==> src/rtl/fft4_frame_ctrl.sv <==
// fft4_frame_ctrl
// Frame sequencer for the 2-stage pipelined 4-point FFT core.
// Collects four complex samples into a frame buffer that drives the core.
// Waits out the core latency, then captures the four bins. The bins are
// streamed out in bin order with backpressure. The next frame may load
// while the current results drain.
//
// Handshake: a transfer happens on a rising clk edge where valid && ready.
// A source holds valid and data stable until the transfer. The controller
// never drops a sample and never reads data while its ready is low. The
// out_valid/out_data pair stays stable until it is accepted. out_ready is
// ignored while out_valid is low.
//
// Ports:
//   clk, reset_n                clock, asynchronous active-low reset
//   clear                       synchronous abort of partial frame and results
//   in_valid/in_ready           sample handshake; in_real/in_imag sample data
//   core_x_real/core_x_imag     frame buffer to core, x_k at [k*W +: W]
//   core_y_real/core_y_imag     core bins, y_k at [k*W +: W]
//   out_valid/out_ready         bin handshake; out_real/out_imag bin data
//   out_index, out_last         bin number, high with bin 3
//   frame_done                  one-cycle pulse following a capture
//   busy                        low only when idle with an empty frame buffer
//   dbg_state                   current FSM state (LOAD=0 WAIT=1 CAPTURE=2 DRAIN=3)
module fft4_frame_ctrl #(
    parameter int W        = 4,
    parameter int CORE_LAT = 2
) (
    input  logic           clk,
    input  logic           reset_n,
    input  logic           clear,
    input  logic           in_valid,
    output logic           in_ready,
    input  logic [W-1:0]   in_real,
    input  logic [W-1:0]   in_imag,
    output logic [4*W-1:0] core_x_real,
    output logic [4*W-1:0] core_x_imag,
    input  logic [4*W-1:0] core_y_real,
    input  logic [4*W-1:0] core_y_imag,
    output logic           out_valid,
    input  logic           out_ready,
    output logic [W-1:0]   out_real,
    output logic [W-1:0]   out_imag,
    output logic [1:0]     out_index,
    output logic           out_last,
    output logic           frame_done,
    output logic           busy,
    output logic [1:0]     dbg_state
);

    localparam int CW = $clog2(CORE_LAT + 1);
    localparam logic [CW-1:0] LAT = CW'(CORE_LAT);

    typedef enum logic [1:0] {
        S_LOAD    = 2'd0,
        S_WAIT    = 2'd1,
        S_CAPTURE = 2'd2,
        S_DRAIN   = 2'd3
    } state_t;

    state_t          r_state;
    state_t          w_state_nxt;
    logic [CW-1:0]   r_wait_cnt;
    logic [CW-1:0]   w_wait_nxt;
    logic [2:0]      r_wr_cnt;
    logic [2:0]      w_wr_nxt;
    logic [2:0]      w_wr_inc;
    logic [1:0]      r_rd_idx;
    logic [1:0]      w_rd_nxt;
    logic [4*W-1:0]  r_buf_real;
    logic [4*W-1:0]  r_buf_imag;
    logic [4*W-1:0]  r_res_real;
    logic [4*W-1:0]  r_res_imag;
    logic            r_frame_done;
    logic            w_capture;
    logic            w_in_fire;
    logic            w_out_fire;

    // In DRAIN the next frame may load until the buffer is full.
    assign in_ready   = (r_state == S_LOAD) ||
                        ((r_state == S_DRAIN) && (r_wr_cnt < 3'd4));
    assign out_valid  = (r_state == S_DRAIN);
    assign w_in_fire  = in_valid && in_ready;
    assign w_out_fire = out_valid && out_ready;
    assign w_wr_inc   = r_wr_cnt + 3'd1;

    always_comb begin
        w_state_nxt = r_state;
        w_wait_nxt  = r_wait_cnt;
        w_wr_nxt    = r_wr_cnt;
        w_rd_nxt    = r_rd_idx;
        w_capture   = 1'b0;
        if (w_in_fire) begin
            w_wr_nxt = w_wr_inc;
        end
        if (w_out_fire) begin
            w_rd_nxt = r_rd_idx + 2'd1;
        end
        case (r_state)
            S_LOAD: begin
                if (w_in_fire && (w_wr_inc == 3'd4)) begin
                    w_state_nxt = S_WAIT;
                    w_wait_nxt  = LAT;
                end
            end
            S_WAIT: begin
                w_wait_nxt = r_wait_cnt - CW'(1);
                if (r_wait_cnt == CW'(1)) begin
                    w_state_nxt = S_CAPTURE;
                end
            end
            S_CAPTURE: begin
                w_capture   = 1'b1;
                w_wr_nxt    = 3'd0;
                w_rd_nxt    = 2'd0;
                w_state_nxt = S_DRAIN;
            end
            S_DRAIN: begin
                // The bin-3 transfer ends the drain. A full next frame,
                // even one completed on this very edge, goes straight to WAIT.
                if (w_out_fire && (r_rd_idx == 2'd3)) begin
                    if (w_wr_nxt == 3'd4) begin
                        w_state_nxt = S_WAIT;
                        w_wait_nxt  = LAT;
                    end else begin
                        w_state_nxt = S_LOAD;
                    end
                end
            end
            default: begin
                w_state_nxt = S_LOAD;
            end
        endcase
    end

    always_ff @(posedge clk or negedge reset_n) begin
        if (!reset_n) begin
            r_state      <= S_LOAD;
            r_wait_cnt   <= '0;
            r_wr_cnt     <= 3'd0;
            r_rd_idx     <= 2'd0;
            r_frame_done <= 1'b0;
            r_buf_real   <= '0;
            r_buf_imag   <= '0;
            r_res_real   <= '0;
            r_res_imag   <= '0;
        end else if (clear) begin
            // Abort wins over any transfer this cycle; buffers keep contents.
            r_state      <= S_LOAD;
            r_wait_cnt   <= '0;
            r_wr_cnt     <= 3'd0;
            r_rd_idx     <= 2'd0;
            r_frame_done <= 1'b0;
        end else begin
            r_state      <= w_state_nxt;
            r_wait_cnt   <= w_wait_nxt;
            r_wr_cnt     <= w_wr_nxt;
            r_rd_idx     <= w_rd_nxt;
            r_frame_done <= w_capture;
            if (w_in_fire) begin
                r_buf_real[r_wr_cnt[1:0]*W +: W] <= in_real;
                r_buf_imag[r_wr_cnt[1:0]*W +: W] <= in_imag;
            end
            if (w_capture) begin
                r_res_real <= core_y_real;
                r_res_imag <= core_y_imag;
            end
        end
    end

    assign core_x_real = r_buf_real;
    assign core_x_imag = r_buf_imag;
    assign out_real    = r_res_real[r_rd_idx*W +: W];
    assign out_imag    = r_res_imag[r_rd_idx*W +: W];
    assign out_index   = r_rd_idx;
    assign out_last    = out_valid && (r_rd_idx == 2'd3);
    assign frame_done  = r_frame_done;
    assign busy        = !((r_state == S_LOAD) && (r_wr_cnt == 3'd0));
    assign dbg_state   = r_state;

endmodule

==> config.mk <==
export PLATFORM = asap7
export DESIGN_NAME = fft4_frame_ctrl
export DESIGN_NICKNAME = d
export VERILOG_FILES = /design/src/rtl/fft4_frame_ctrl.sv
export SDC_FILE = /design/constraint.sdc
export NUM_CORES = 1
export LEC_CHECK = 0
export ABC_AREA = 0
export BUFFER_PORTS_ARGS = -buffer_cell BUFx2_ASAP7_75t_R
export CORE_MARGIN = 1.2
export CORE_UTILIZATION = 44
export CORNER = BC
export CTS_CLUSTER_DIAMETER = 40
export CTS_CLUSTER_SIZE = 8
export DETAILED_ROUTE_END_ITERATION = 12
export GPL_TIMING_DRIVEN = 0
export HOLD_SLACK_MARGIN = 3.0
export PLACE_DENSITY = 0.68
export SYNTH_ARGS = -nofsm -noshare
export SYNTH_HDL_FRONTEND = slang
export SYNTH_SLANG_ARGS = --single-unit
==> constraint.sdc <==
# times in ps, capacitances in fF
create_clock -name clk -period 380 [get_ports clk]
set_clock_uncertainty 20 [all_clocks]
set_input_delay 57 -clock clk [delete_from_list [all_inputs] [get_ports clk]]
set_output_delay 57 -clock clk [all_outputs]
set_load 0.5 [all_outputs]
==> asap7_excerpts/config.mk <==
# From asap7/config.mk (excerpt)
# The design's config.mk overrides what is set with ?=.
export DONT_USE_CELLS          = *x1p*_ASAP7* *xp*_ASAP7*
export DONT_USE_CELLS          += SDF* ICG*
export IO_PLACER_H             ?= M4
export IO_PLACER_V             ?= M5
export MIN_ROUTING_LAYER       ?= M2
export MIN_CLK_ROUTING_LAYER   ?= M4
export MAX_ROUTING_LAYER       ?= M7
==> asap7_excerpts/tech.lef <==
# From asap7/lef/asap7_tech_1x_201209.lef (excerpt)
LAYER M2
  TYPE ROUTING ;
  DIRECTION HORIZONTAL ;
  WIDTH 0.018 ;
  PITCH 0.045 0.036 ;
END M2
LAYER M3
  TYPE ROUTING ;
  DIRECTION VERTICAL ;
  PITCH 0.036 ;
  WIDTH 0.018 ;
END M3
LAYER M4
  TYPE ROUTING ;
  DIRECTION HORIZONTAL ;
  PITCH 0.048 ;
  WIDTH 0.024 ;
END M4
LAYER M5
  TYPE ROUTING ;
  DIRECTION VERTICAL ;
  PITCH 0.048 ;
  WIDTH 0.024 ;
END M5
LAYER M6
  TYPE ROUTING ;
  DIRECTION HORIZONTAL ;
  PITCH 0.064 ;
  WIDTH 0.032 ;
END M6
LAYER M7
  TYPE ROUTING ;
  DIRECTION VERTICAL ;
  PITCH 0.064 ;
  WIDTH 0.032 ;
  TYPE ROUTING ;
  DIRECTION VERTICAL ;
END M7
# From asap7/lef/asap7sc7p5t_28_R_1x_220121a.lef (excerpt)
SITE asap7sc7p5t
  CLASS CORE ;
  SIZE 0.054 BY 0.270 ;
END asap7sc7p5t
==> asap7_excerpts/setRC.tcl <==
# From asap7/setRC.tcl (excerpt)
# Resistance in kohm and capacitance in fF, per um of wire. Final timing uses extracted values instead.
set_layer_rc -layer M2 -resistance 4.62311E-02 -capacitance 1.84542E-01
set_layer_rc -layer M3 -resistance 3.63251E-02 -capacitance 1.53955E-01
set_layer_rc -layer M4 -resistance 2.03083E-02 -capacitance 1.89434E-01
set_layer_rc -layer M5 -resistance 1.93005E-02 -capacitance 1.71593E-01
set_layer_rc -layer M6 -resistance 1.18619E-02 -capacitance 1.76146E-01
set_layer_rc -layer M7 -resistance 1.25311E-02 -capacitance 1.47030E-01
set_wire_rc -signal -resistance 3.23151E-02 -capacitance 1.73323E-01
set_wire_rc -clock -resistance 5.13971E-02 -capacitance 1.44549E-01
==> asap7_excerpts/cells.lib <==
/* Parts of the Liberty data used for synthesis and timing (excerpt, values as in the source). It
   holds, for a selection of cell families, the type with the most total area after synthesis (run
   1). It also covers part of the worst setup path after synthesis (run 1). Some of that path's arcs
   have their delay table, with only the index points near the path's slews and loads. Of an arc's
   conditions, only those that set its delay on the path are kept. Units and nominal conditions, the
   same in each file, are given once. Everything else is left out. */
/* asap7/lib/NLDM/asap7sc7p5t_AO_RVT_FF_nldm_211120.lib.gz */
library (asap7sc7p5t_AO_RVT_FF_nldm_211120) {
  delay_model : table_lookup;
  capacitive_load_unit (1,ff);
  leakage_power_unit : "1pW";
  time_unit : "1ps";
  voltage_unit : "1V";
  nom_temperature : 0;
  nom_voltage : 0.77;
  operating_conditions (PVT_0P77V_0C) {
    process : 1;
    temperature : 0;
    voltage : 0.77;
  }
  lu_table_template (delay_template_7x7_x1) {
    variable_1 : input_net_transition;
    variable_2 : total_output_net_capacitance;
  }
  cell (AO21x1_ASAP7_75t_R) {
    area : 0.08748;
    leakage_power () {
      value : 82.0151;
    }
    pin (Y) {
      direction : output;
      function : "(A1 * A2) + (B)";
    }
    pin (A1) {
      direction : input;
      capacitance : 0.620008;
      rise_capacitance : 0.620008;
      fall_capacitance : 0.611597;
    }
    pin (A2) {
      direction : input;
      capacitance : 0.634173;
      rise_capacitance : 0.634173;
      fall_capacitance : 0.634001;
    }
    pin (B) {
      direction : input;
      capacitance : 0.634463;
      rise_capacitance : 0.626818;
      fall_capacitance : 0.634463;
    }
  }
  cell (AOI21x1_ASAP7_75t_R) {
    area : 0.11664;
    pin (Y) {
      direction : output;
      function : "(!A1 * !B) + (!A2 * !B)";
      timing () {
        related_pin : "B";
        timing_sense : negative_unate;
        timing_type : combinational;
        when : "(A1 * !A2)";
        cell_fall (delay_template_7x7_x1) {
          index_1 ("5, 10, 20");
          index_2 ("2.88, 5.76");
          values ( \
            "9.24786, 14.3432", \
            "10.7903, 15.9704", \
            "13.6661, 19.081" \
          );
        }
      }
    }
    pin (A1) {
      direction : input;
      capacitance : 1.23979;
      rise_capacitance : 1.22328;
      fall_capacitance : 1.23979;
    }
    pin (A2) {
      direction : input;
      capacitance : 1.08977;
      rise_capacitance : 1.08884;
      fall_capacitance : 1.08977;
    }
    pin (B) {
      direction : input;
      capacitance : 1.24162;
      rise_capacitance : 1.24162;
      fall_capacitance : 1.23913;
    }
  }
}
/* asap7/lib/NLDM/asap7sc7p5t_INVBUF_RVT_FF_nldm_220122.lib.gz */
library (asap7sc7p5t_INVBUF_RVT_FF_nldm_211120) {
  lu_table_template (delay_template_7x7_x1) {
    variable_1 : input_net_transition;
    variable_2 : total_output_net_capacitance;
  }
  cell (BUFx6f_ASAP7_75t_R) {
    area : 0.1458;
    pin (Y) {
      direction : output;
      function : "A";
      timing () {
        related_pin : "A";
        timing_sense : positive_unate;
        timing_type : combinational;
        cell_fall (delay_template_7x7_x1) {
          index_1 ("5, 10, 20");
          index_2 ("5.76, 11.52, 23.04");
          values ( \
            "13.293, 16.0337, 20.8956", \
            "14.9841, 17.745, 22.5971", \
            "18.0847, 20.795, 25.6444" \
          );
        }
      }
    }
    pin (A) {
      direction : input;
      capacitance : 1.33316;
      rise_capacitance : 1.33316;
      fall_capacitance : 1.32962;
    }
  }
  cell (INVx1_ASAP7_75t_R) {
    area : 0.04374;
    leakage_power () {
      value : 32.6162;
    }
    pin (Y) {
      direction : output;
      function : "!A";
    }
    pin (A) {
      direction : input;
      capacitance : 0.683716;
      rise_capacitance : 0.683678;
      fall_capacitance : 0.683716;
    }
  }
}
/* asap7/lib/NLDM/asap7sc7p5t_OA_RVT_FF_nldm_211120.lib.gz */
library (asap7sc7p5t_OA_RVT_FF_nldm_211120) {
  lu_table_template (delay_template_7x7_x1) {
    variable_1 : input_net_transition;
    variable_2 : total_output_net_capacitance;
  }
  cell (OA21x2_ASAP7_75t_R) {
    area : 0.10206;
    leakage_power () {
      value : 118.393;
    }
    pin (Y) {
      direction : output;
      function : "(A1 * B) + (A2 * B)";
      timing () {
        related_pin : "B";
        timing_sense : positive_unate;
        timing_type : combinational;
        when : "(A1 * !A2)";
        cell_rise (delay_template_7x7_x1) {
          index_1 ("10, 20");
          index_2 ("1.44, 2.88");
          values ( \
            "17.1387, 19.688", \
            "18.9316, 21.4773" \
          );
        }
      }
    }
    pin (A1) {
      direction : input;
      capacitance : 0.618357;
      rise_capacitance : 0.61012;
      fall_capacitance : 0.618357;
    }
    pin (A2) {
      direction : input;
      capacitance : 0.64849;
      rise_capacitance : 0.64849;
      fall_capacitance : 0.648421;
    }
    pin (B) {
      direction : input;
      capacitance : 0.636321;
      rise_capacitance : 0.636321;
      fall_capacitance : 0.629252;
    }
  }
}
/* asap7/lib/NLDM/asap7sc7p5t_SIMPLE_RVT_FF_nldm_211120.lib.gz */
library (asap7sc7p5t_SIMPLE_RVT_FF_nldm_250407) {
  lu_table_template (delay_template_7x7) {
    variable_1 : input_net_transition;
    variable_2 : total_output_net_capacitance;
  }
  cell (AND2x2_ASAP7_75t_R) {
    area : 0.08748;
    pin (Y) {
      direction : output;
      function : "(A * B)";
      timing () {
        related_pin : "B";
        timing_sense : positive_unate;
        timing_type : combinational;
        cell_rise (delay_template_7x7) {
          index_1 ("5, 10");
          index_2 ("2.88, 5.76");
          values ( \
            "17.064, 21.3821", \
            "18.5079, 22.8394" \
          );
        }
      }
    }
    pin (A) {
      direction : input;
      capacitance : 0.565527;
      rise_capacitance : 0.565527;
      fall_capacitance : 0.554236;
    }
    pin (B) {
      direction : input;
      capacitance : 0.577011;
      rise_capacitance : 0.576139;
      fall_capacitance : 0.577011;
    }
  }
  cell (NAND2x1_ASAP7_75t_R) {
    area : 0.08748;
    cell_leakage_power : 73.0228;
    leakage_power () {
      value : 73.0228;
    }
    pin (Y) {
      direction : output;
      function : "(!A) + (!B)";
      timing () {
        related_pin : "B";
        timing_sense : negative_unate;
        timing_type : combinational;
        cell_rise (delay_template_7x7) {
          index_1 ("5, 10");
          index_2 ("0.72, 1.44");
          values ( \
            "6.22961, 8.31209", \
            "7.80387, 9.91639" \
          );
        }
      }
    }
    pin (A) {
      direction : input;
      capacitance : 1.07898;
      rise_capacitance : 1.07898;
      fall_capacitance : 1.04531;
    }
    pin (B) {
      direction : input;
      capacitance : 1.08055;
      rise_capacitance : 1.07894;
      fall_capacitance : 1.08055;
    }
  }
  cell (OR5x1_ASAP7_75t_R) {
    area : 0.11664;
    pin (Y) {
      direction : output;
      function : "(A) + (B) + (C) + (D) + (E)";
      timing () {
        related_pin : "E";
        timing_sense : positive_unate;
        timing_type : combinational;
        cell_fall (delay_template_7x7) {
          index_1 ("20, 40");
          index_2 ("0.72, 1.44, 2.88");
          values ( \
            "33.7983, 36.968, 42.1233", \
            "36.176, 39.3605, 44.5211" \
          );
        }
      }
    }
    pin (A) {
      direction : input;
      capacitance : 0.56734;
      rise_capacitance : 0.56734;
      fall_capacitance : 0.565436;
    }
    pin (B) {
      direction : input;
      capacitance : 0.522478;
      rise_capacitance : 0.511084;
      fall_capacitance : 0.522478;
    }
    pin (C) {
      direction : input;
      capacitance : 0.520474;
      rise_capacitance : 0.508527;
      fall_capacitance : 0.520474;
    }
    pin (D) {
      direction : input;
      capacitance : 0.52088;
      rise_capacitance : 0.508005;
      fall_capacitance : 0.52088;
    }
    pin (E) {
      direction : input;
      capacitance : 0.561649;
      rise_capacitance : 0.547954;
      fall_capacitance : 0.561649;
    }
  }
}
/* asap7/lib/NLDM/asap7sc7p5t_SEQ_RVT_FF_nldm_220123.lib */
library (asap7sc7p5t_SEQ_RVT_FF_nldm_220123) {
  lu_table_template (delay_template_7x7) {
    variable_1 : input_net_transition;
    variable_2 : total_output_net_capacitance;
  }
  cell (DFFASRHQNx1_ASAP7_75t_R) {
    area : 0.37908;
    leakage_power () {
      value : 190.671;
    }
    pin (QN) {
      direction : output;
      function : "IQN";
      timing () {
        related_pin : "CLK";
        timing_sense : non_unate;
        timing_type : rising_edge;
        cell_rise (delay_template_7x7) {
          index_1 ("5, 10, 20");
          index_2 ("0.72, 1.44, 2.88");
          values ( \
            "36.9439, 40.4758, 46.3054", \
            "38.459, 42.001, 47.8334", \
            "41.1668, 44.7092, 50.5411" \
          );
        }
      }
    }
    pin (CLK) {
      direction : input;
      capacitance : 0.503152;
      rise_capacitance : 0.503152;
      fall_capacitance : 0.502958;
    }
    pin (D) {
      direction : input;
      capacitance : 0.623429;
      rise_capacitance : 0.623429;
      fall_capacitance : 0.620511;
    }
    pin (RESETN) {
      direction : input;
      capacitance : 0.802909;
      rise_capacitance : 0.802909;
      fall_capacitance : 0.800303;
    }
    pin (SETN) {
      direction : input;
      capacitance : 1.16446;
      rise_capacitance : 1.16211;
      fall_capacitance : 1.16446;
    }
    ff (IQN,IQNN) {
      clear : "!SETN";
      clocked_on : "CLK";
      next_state : "!D";
      preset : "!RESETN";
    }
  }
}
Use of the excerpt's cells after synthesis (run 1) --
Instances and area:
- DFFASRHQNx1 | count 74, area 28.052 um2
- AO21x1 | count 54, area 4.724 um2
- NAND2x1 | count 47, area 4.112 um2
- OA21x2 | count 34, area 3.470 um2
- INVx1 | count 63, area 2.756 um2
- AND2x2 | count 21, area 1.837 um2
- BUFx6f | count 4, area 0.583 um2
- AOI21x1 | count 2, area 0.233 um2
- OR5x1 | count 2, area 0.233 um2
- types not in the excerpt (18) | count 85, area 8.325 um2
- all cells | count 386, area 54.325 um2

Cell delays on the worst setup path before layout (run 1) --
No wires, ideal clock.
Start of the path: kind register to register, launch clock arrival 0.0 ps
Arc by arc:
- DFFASRHQNx1 | pins CLK to QN, transitions rise to rise, slew at the input 0.0 ps, load 1.33 fF, arc delay 38.4 ps
- BUFx6f | pins A to Y, transitions rise to rise, slew at the input 17.7 ps, load 6.27 fF, arc delay 16.7 ps
- AND2x2 | pins B to Y, transitions rise to rise, slew at the input 9.9 ps, load 3.13 fF, arc delay 18.8 ps
- AOI21x1 | pins B to Y, transitions rise to fall, slew at the input 13.3 ps, load 5.31 fF, arc delay 16.2 ps
- OR5x1 | pins E to Y, transitions fall to fall, slew at the input 30.5 ps, load 1.33 fF, arc delay 37.7 ps
- BUFx6f | pins A to Y, transitions fall to fall, slew at the input 14.8 ps, load 9.08 fF, arc delay 18.1 ps
- BUFx12f | pins A to Y, transitions fall to fall, slew at the input 11.3 ps, load 7.35 fF, arc delay 14.7 ps
- NAND2x1 | pins B to Y, transitions fall to rise, slew at the input 7.3 ps, load 0.64 fF, arc delay 6.7 ps
- OA21x2 | pins B to Y, transitions rise to rise, slew at the input 12.5 ps, load 0.62 fF, arc delay 16.1 ps
At the end point: data arrival time 183.5 ps, required time 345.4 ps, setup slack 161.9 ps

==> results.sh, run 1 <==
export IMPL_relSlewSlack_pct=14.7
export IMPL_grt_max_degree=75
export IMPL_htree_levels=3
export IMPL_rsz0062_at_grt="no"
export IMPL_ys_flop_type="DFFASRHQNx1"
export IMPL_synth_area_leaders="DFFASRHQNx1, AO21x1, NAND2x1"
export IMPL_endpoint_kind="primary output"
export IMPL_syn_inst=386
export IMPL_final_cell_mix="BUFx2, DFFASRHQNx1, TIEHIx1, INVx1, AO21x1"
export IMPL_synth_seq_cells=74
export IMPL_post_route_period_util_pct=77.3
export IMPL_fin_setup_tns_ps=0
export IMPL_ant_nets=0
export IMPL_drt_vias_per_instance=5.89
export IMPL_grt_total_usage_pct=7.70
export IMPL_start_util_pct=45.7
export IMPL_nets=623
export IMPL_drt_initial_drc_count=59
export IMPL_tightest_slew_ps=273
export IMPL_p_leak_nw=36.7
export IMPL_synth_largest_area_cell="DFFASRHQNx1"
export IMPL_drive_gt1_share_pct=37.7
export IMPL_core_area_sq_um=119
export IMPL_root_buffer="BUFx4"
export IMPL_min_period_ps=294
export IMPL_die_w_um=13.5
export IMPL_drt_first_pass_iters=3
export IMPL_path_clk_slew_ps=19
export IMPL_wirelength_mm=1.13
export IMPL_cts_sinks=74
export IMPL_synthesis_area_sq_um=54.3
export IMPL_setup_viol=0
export IMPL_status="completed"
export IMPL_dp_hpwl_um=837
export IMPL_ys_seq_area_share_pct=51.6
export IMPL_startpoint_type="register"
export IMPL_p_per_area_mw_per_mm2=12800
export IMPL_die_y_um=13.5
export IMPL_nFillCells=702
export IMPL_rows=40
export IMPL_n_antenna_cell=0
export IMPL_ys_warn_count=1
export IMPL_final_common_cell="BUFx2"
export IMPL_maxCapViolations=0
export IMPL_drc_errors=0
export IMPL_syn_to_final_growth_pct=28.2
export IMPL_async_flop_share_pct=100
export IMPL_hold_slack_ps=5.68
export IMPL_clock_latency_ps=47
export IMPL_dieArea_sq_um=183
export IMPL_grt_overflow=0
export IMPL_critical_path_peak_fanout=10
export IMPL_ios=94
export IMPL_vias=3904
export IMPL_fmax_mhz=3400
export IMPL_place_congestion=0.533
export IMPL_ys_types=27
export IMPL_worst_hold_path_type="in -> reg"
export IMPL_hold_viol_final=0
export IMPL_synth_top_area_share_pct=51.6
export IMPL_register_area_sq_um=28.1
export IMPL_cp_data_arrival_time_ps=217
export IMPL_vdd_drop_max_uv=4890
export IMPL_cts_tree="built"
export IMPL_grt_pass1_wl_mm=1.79
export IMPL_hold_depth=2
export IMPL_crit_required_ps=303
export IMPL_cts_resized=0
export IMPL_multi_input_area_sq_um=20.8
export IMPL_criticalPathCategory="reg -> out"
export IMPL_grt_pass1_vias=3737
export IMPL_syn_area_per_cell_sq_um=0.141
export IMPL_wl_per_cell_um=1.70
export IMPL_cts_made_buffers=9
export IMPL_slew_violations=0
export IMPL_cts_path_max_buffers=2
export IMPL_io_buffers=93
export IMPL_r2r_cells=8
-- per-stage QoR --
step	total power, mW	area, sq um	instances	util [%]	setup WS (ps)
finish	0.890	69.6	663	58.5	86.2
CTS	0.894	69.6	663	58.5	85.6
global route	0.920	69.6	663	58.5	78.7
global placement	0.674	66.6	632	56.0	141
floorplan	0.588	57.5	459	-	162
detailed placement	0.677	66.6	632	56.0	139
-- where the power goes --
group | internal, mW | leakage (nW) | total (mW) | switching [mW]
registers | 0.361 | 8.74 | 0.411 | 0.0497
clock network | 0.114 | 1.53 | 0.218 | 0.104
logic | 0.157 | 26.5 | 0.261 | 0.104
total | 0.632 | 36.7 | 0.890 | 0.258
-- cell type report --
type | instances | share of cell area [%]
sequential | 74 | 40.3
multi-input combinational | 221 | 29.8
timing repair buffer | 108 | 11.3
tie | 74 | 4.65
inverter | 64 | 4.04
buffer | 26 | 3.81
tap | 80 | 3.35
clock buffer | 13 | 2.41
clock inverter | 3 | 0.335
-- worst max-delay path, stage by stage, from the launching register on --
cell         delay (ps)
DFFASRHQNx1          41
BUFx2                26
BUFx2                34
NAND2x1               8
OA211x2              26
AO21x1               16
BUFx2                13
-- state kept, by name (all words and copies together), names as in the netlist --
name	count
r_res_real	16
out_index	2
r_wait_cnt	2
core_x_imag	16
core_x_real	16
dbg_state	2
r_wr_cnt	3
frame_done	1
r_res_imag	16
-- kinds of logic (layout without fill, tap and decap cells) --
kind of cell / after synthesis / count (layout) / share of synthesized area (%)
flip-flops: 74 / 74 / 51.6
buffers and inverters: 90 / 214 / 10.1
XOR/XNOR: 2 / 2 / 0.590
other: 1 / 74 / 0.0805
AO/OA/AOI/OAI: 108 / 108 / 19.5
AND/OR/NAND/NOR: 111 / 111 / 18.1
-- cells in the mapped netlist (2+ instances only) --
master	count
BUFx12f	2
BUFx6f	4
NAND2x1	47
BUFx3	3
NOR2x1	26
INVx1	63
DFFASRHQNx1	74
OAI21x1	4
AO21x1	54
BUFx2	16
OR5x1	2
AND2x2	21
OA211x2	11
AND3x1	5
OA21x2	34
AOI21x1	2
OR3x1	7
XNOR2x2	2
-- worst paths after layout --
| check | from | endpoint | slack (ps) |
|---|---|---|---|
| setup / recovery | out_index[0]$_DFFE_PN0P_ | out_imag[1] | 86 |
| setup reg to reg | dbg_state[1]$_DFFE_PN0P_ | core_x_real[11]$_DFFE_PN0P_ | 142 |
| max in group asynchronous | reset_n | r_res_imag[8]$_DFFE_PN0P_ | 245 |
| hold / removal | core_y_real[9] | r_res_real[9]$_DFFE_PN0P_ | 6 |
| hold reg to reg | r_wait_cnt[0]$_DFFE_PN0P_ | r_wait_cnt[0]$_DFFE_PN0P_ | 23 |
| min in group asynchronous | reset_n | core_x_imag[8]$_DFFE_PN0P_ | 33 |
-- timing repair --
| action | in CTS | in global routing |
|---|---|---|
| setup buffers | 0 | 0 |
| endpoints found under the hold margin | 15 | 0 |
| hold buffers | 15 | 0 |
-- metal layers --
metal / global-route usage (%) / routed length [um] / up-vias / part of all wire (%)
M1: - / - / 1526 / -
M6: 0 / 0 / 0 / 0
M4: 2.84 / 123 / 58 / 11
M7: 0 / 0 / - / 0
M5: 3.04 / 59 / 2 / 5.2
M2: 16.9 / 405 / 2096 / 36
M3: 15.1 / 538 / 222 / 48
Power figures use the tool's default switching activity.
==> run 2: changes to the inputs <==
--- a/config.mk
+++ b/config.mk
@@ -15,7 +15,7 @@
 export DETAILED_ROUTE_END_ITERATION = 12
 export GPL_TIMING_DRIVEN = 0
 export HOLD_SLACK_MARGIN = 3.0
-export PLACE_DENSITY = 0.68
+export PLACE_DENSITY = 0.71
 export SYNTH_ARGS = -nofsm -noshare
 export SYNTH_HDL_FRONTEND = slang
 export SYNTH_SLANG_ARGS = --single-unit
==> constraint.sdc (replaced) <==
# times in ps, capacitances in fF
create_clock -name clk -period 250 [get_ports clk]
set_clock_uncertainty 20 [all_clocks]
set_input_delay 37.5 -clock clk [delete_from_list [all_inputs] [get_ports clk]]
set_output_delay 37.5 -clock clk [all_outputs]
set_load 0.5 [all_outputs]
==> results.sh, run 2 (synthesis gave the netlist of run 1 again) <==
export IMPL_p_leak_nw=41.3
export IMPL_start_util_pct=45.7
export IMPL_wl_per_cell_um=1.63
export IMPL_cp_data_arrival_time_ps=190
export IMPL_relSlewSlack_pct=18.2
export IMPL_post_route_period_util_pct=99.1
export IMPL_startpoint_type="register"
export IMPL_setup_viol=0
export IMPL_cts_tree="built"
export IMPL_cts_sinks=74
export IMPL_path_clk_slew_ps=19
export IMPL_dieArea_sq_um=183
export IMPL_syn_to_final_growth_pct=37.3
export IMPL_ant_nets=0
export IMPL_grt_pass1_vias=4017
export IMPL_grt_pass1_wl_mm=1.90
export IMPL_crit_required_ps=193
export IMPL_drive_gt1_share_pct=43.8
export IMPL_wirelength_mm=1.18
export IMPL_status="completed"
export IMPL_die_w_um=13.5
export IMPL_fin_setup_tns_ps=0
export IMPL_grt_max_degree=75
export IMPL_vdd_drop_max_uv=8450
export IMPL_cts_made_buffers=9
export IMPL_grt_total_usage_pct=8.01
export IMPL_criticalPathCategory="reg -> out"
export IMPL_n_antenna_cell=0
export IMPL_endpoint_kind="primary output"
export IMPL_tightest_slew_ps=262
export IMPL_drt_initial_drc_count=52
export IMPL_hold_slack_ps=4.39
export IMPL_final_common_cell="BUFx2"
export IMPL_r2r_start="dbg_state[0]$_DFFE_PN0P_"
export IMPL_p_per_area_mw_per_mm2=18300
export IMPL_grt_overflow=0
export IMPL_drt_vias_per_instance=5.84
export IMPL_cp_startpoint="out_index[0]$_DFFE_PN0P_"
export IMPL_final_cell_mix="BUFx2, DFFASRHQNx1, TIEHIx1, INVx1, AO21x1"
export IMPL_core_area_sq_um=119
export IMPL_min_period_ps=248
export IMPL_hold_viol_final=0
export IMPL_min_from="core_y_imag[11]"
export IMPL_cts_path_max_buffers=2
export IMPL_drt_first_pass_iters=3
export IMPL_dp_hpwl_um=828
export IMPL_root_buffer="BUFx4"
export IMPL_critical_path_peak_fanout=10
export IMPL_ios=94
export IMPL_maxCapViolations=0
export IMPL_rsz0062_at_grt="yes"
export IMPL_htree_levels=3
export IMPL_clock_latency_ps=47
export IMPL_worst_hold_path_type="in -> reg"
export IMPL_vias=4230
export IMPL_drc_errors=0
export IMPL_slew_violations=0
export IMPL_io_buffers=93
export IMPL_nets=684
export IMPL_die_y_um=13.5
export IMPL_place_congestion=0.544
export IMPL_fin_util_pct=62.7
export IMPL_fmax_mhz=4040
export IMPL_rows=40
## run 2: changes by cell type in the layout (fill, tap and decap cells not counted), sizes merged
cell  previous run  this run
BUF            147       206
INV             67        69
## run 2: repair_timing
item	in CTS	in global routing
setup buffers	0	5
gates cloned	0	2
resized for setup	11	8
setup endpoints to repair	8	8
hold buffers	66	3
endpoints found under the hold margin	67	3
## run 2: per-layer routing
metal	vias up	routed length, um	global-route usage [%]
M1	1648	-	-
M2	2249	418	17.9
M3	278	562	15.6
M4	55	136	2.49
M5	0	61	3.44
M6	0	0	0
M7	-	0	0
## run 2: critical path, cell delays in order (launching register included)
cell	delay [ps]
DFFASRHQNx1	47
BUFx6f	19
BUFx4f	18
OA211x2	24
AO21x1	18
BUFx2	14
## run 2: where the power goes
part	internal (mW)	total, mW	switching (mW)	leakage (nW)
clock network	0.152	0.320	0.169	1.44
registers	0.548	0.625	0.0769	8.74
logic	0.255	0.419	0.164	31.1
total	0.955	1.36	0.410	41.3
## run 2: final timing paths
kind / end / slack [ps] / depth (start not counted)
worst min-delay path: r_res_imag[11]$_DFFE_PN0P_ / 4 / 4
worst max-delay path: out_real[0] / 2 / 5
max in group asynchronous: r_wr_cnt[2]$_DFF_PN0_ / 138 / 1
worst max register to register: core_x_real[3]$_DFFE_PN0P_ / 14 / 8
worst min register to register: r_wait_cnt[0]$_DFFE_PN0P_ / 24 / 1
min in group asynchronous: core_x_real[11]$_DFFE_PN0P_ / 9 / 1
## run 2: final cells by class
| cell class | count | area, sq um |
|---|---|---|
| timing repair buffer | 169 | 12.5 |
| inverter | 64 | 2.84 |
| tie | 74 | 3.24 |
| clock buffer | 11 | 1.39 |
| sequential | 74 | 28.1 |
| buffer | 26 | 3.05 |
| fill | 600 | 44.4 |
| clock inverter | 5 | 0.408 |
| multi-input combinational | 221 | 20.8 |
| tap | 80 | 2.33 |
## run 2: stage by stage
stage	cells	power [mW]	area [sq um]	setup slack, ps
2_1_floorplan	459	0.893	57.5	31.9
3_3_place_gp	632	1.02	66.6	20.5
3_5_place_dp	632	1.03	66.6	19.0
4_1_cts	714	1.37	73.6	1.50
5_1_grt	724	1.41	74.6	-3.66
6_report	724	1.36	74.6	2.25
==> run 3: changes to the inputs <==
--- a/config.mk
+++ b/config.mk
@@ -7,6 +7,7 @@
 export LEC_CHECK = 0
 export ABC_AREA = 0
 export BUFFER_PORTS_ARGS = -buffer_cell BUFx2_ASAP7_75t_R
+export CORE_ASPECT_RATIO = 0.7
 export CORE_MARGIN = 1.2
 export CORE_UTILIZATION = 44
 export CORNER = BC
==> results.sh, run 3 (synthesis gave the netlist of run 1 again) <==
export IMPL_die_w_um=15.7
export IMPL_place_congestion=0.570
export IMPL_cp_startpoint="out_index[0]$_DFFE_PN0P_"
export IMPL_dieArea_sq_um=183
export IMPL_min_period_ps=251
export IMPL_endpoint_kind="primary output"
export IMPL_root_buffer="BUFx4"
export IMPL_drt_first_pass_iters=4
export IMPL_rows=33
export IMPL_grt_pass1_wl_mm=1.91
export IMPL_path_clk_slew_ps=16
export IMPL_ios=94
export IMPL_n_antenna_cell=0
export IMPL_cp_data_arrival_time_ps=193
export IMPL_criticalPathCategory="reg -> out"
export IMPL_cts_made_buffers=9
export IMPL_drive_gt1_share_pct=43.3
export IMPL_hold_slack_ps=-1.36
export IMPL_grt_overflow=0
export IMPL_relSlewSlack_pct=4.47
export IMPL_htree_levels=3
export IMPL_slew_violations=0
export IMPL_startpoint_type="register"
export IMPL_io_buffers=93
export IMPL_worst_hold_path_type="in -> async"
export IMPL_place_area_sq_um=66.2
export IMPL_start_util_pct=46.1
export IMPL_critical_path_peak_fanout=10
export IMPL_worstReg2RegEnd="core_x_real[11]$_DFFE_PN0P_"
export IMPL_dp_hpwl_um=871
export IMPL_p_seq_share_pct=44.9
export IMPL_vdd_drop_max_uv=5220
export IMPL_grt_total_usage_pct=8.08
export IMPL_drt_vias_per_instance=5.99
export IMPL_p_leak_nw=41.1
export IMPL_rsz0062_at_grt="yes"
export IMPL_nets=680
export IMPL_wl_per_cell_um=1.70
export IMPL_p_per_area_mw_per_mm2=18900
export IMPL_wirelength_mm=1.20
export IMPL_r2r_start="dbg_state[0]$_DFFE_PN0P_"
export IMPL_p_int_mw=1.01
export IMPL_ant_nets=0
export IMPL_swShare_pct=27.8
export IMPL_grt_max_degree=75
export IMPL_power_frac_clock_pct=25.3
export IMPL_hold_viol_final=1
export IMPL_drt_initial_drc_count=104
export IMPL_core_area_sq_um=118
export IMPL_final_common_cell="BUFx2"
export IMPL_die_y_um=11.7
export IMPL_design_area_sq_um=74.0
export IMPL_drc_errors=0
export IMPL_crit_required_ps=193
export IMPL_setup_viol=2
export IMPL_p_sw_mw=0.388
export IMPL_final_cell_mix="BUFx2, DFFASRHQNx1, TIEHIx1, INVx1, AO21x1"
export IMPL_worst_slack_ps=-0.681
export IMPL_endpoint="out_real[0]"
export IMPL_r2r_slack_ps=15
export IMPL_cts_sinks=74
export IMPL_dp_slack_ps=19.2
export IMPL_post_route_period_util_pct=100
export IMPL_clock_latency_ps=46
export IMPL_grt_pass1_vias=4016
export IMPL_maxCapViolations=0
export IMPL_r2r_cells=8
export IMPL_fmax_mhz=3990
export IMPL_status="finished, violations left"
export IMPL_syn_to_final_growth_pct=36.2
export IMPL_cts_path_max_buffers=2
export IMPL_fin_util_pct=62.8
export IMPL_tightest_slew_ps=306
export IMPL_violations="hold timing, setup timing"
export IMPL_combPwrFrac_pct=29.8
export IMPL_vias=4220
export IMPL_cts_tree="built"
## run 3: critical path, stage by stage, from the launching register on
cell         delay (ps)
DFFASRHQNx1          48
BUFx6f               20
BUFx3                21
OA211x2              25
AO21x1               17
BUFx2                13
## run 3: power groups by stage
stage               logic, mW  registers [mW]  clock network (mW)
floorplan               0.267           0.626                   0
global placement        0.390           0.636                   0
detailed placement      0.394           0.637                   0
CTS                     0.418           0.627               0.358
global route            0.441           0.633               0.370
finish                  0.416           0.628               0.354
## run 3: how the worst min path moves through the flow
stage                                         start                         end  slack [ps]  depth (start not counted)
after global placement    r_wait_cnt[0]$_DFFE_PN0P_   r_wait_cnt[0]$_DFFE_PN0P_          22                          1
after detailed placement  r_wait_cnt[0]$_DFFE_PN0P_   r_wait_cnt[0]$_DFFE_PN0P_          23                          1
after floorplan                             reset_n  core_x_imag[0]$_DFFE_PN0P_         0.6                          0
after CTS                            core_y_real[4]   r_res_real[4]$_DFFE_PN0P_           5                          4
final                                       reset_n  r_res_imag[14]$_DFFE_PN0P_          -1                          1
after global routing                 core_y_real[6]   r_res_real[6]$_DFFE_PN0P_           4                          4
## run 3: layout make-up
type | instances | area, sq um
plain buffers | 26 | 3.02
clock buffers | 15 | 2.04
fillers | 668 | 43.9
inverters | 64 | 2.83
multi-input cells | 221 | 20.8
flip-flops and latches | 74 | 28.1
well taps | 66 | 1.92
tie cells | 74 | 3.24
repair buffers | 165 | 12.1
## run 3: stage by stage
stage               setup TNS, ps  total power, mW  hold WS (ps)  cells
finish                      -1.18             1.40         -1.36    705
global route                -58.1             1.44          3.99    705
CTS                             0             1.40          4.90    699
detailed placement              0             1.03          23.4    618
global placement                0             1.03          22.5    618
floorplan                       0            0.893         0.597    459
## run 3: timing repair
| action | in CTS | in global routing |
|---|---|---|
| pin swaps | 0 | 0 |
| endpoints found under the hold margin | 67 | 0 |
| gates cloned | 0 | 2 |
| gates resized for setup | 11 | 2 |
| setup endpoints to repair | 8 | 8 |
| setup buffers | 0 | 4 |
| hold buffers | 66 | 0 |
## run 3: metal layers
layer | track usage, % | routed length (um) | up-vias
M4 | 2.72 | 111 | 67
M2 | 19.3 | 484 | 2246
M5 | 2.92 | 68 | 0
M1 | - | - | 1639
M7 | 0 | 0 | -
M6 | 0 | 0 | 0
M3 | 14.9 | 537 | 268
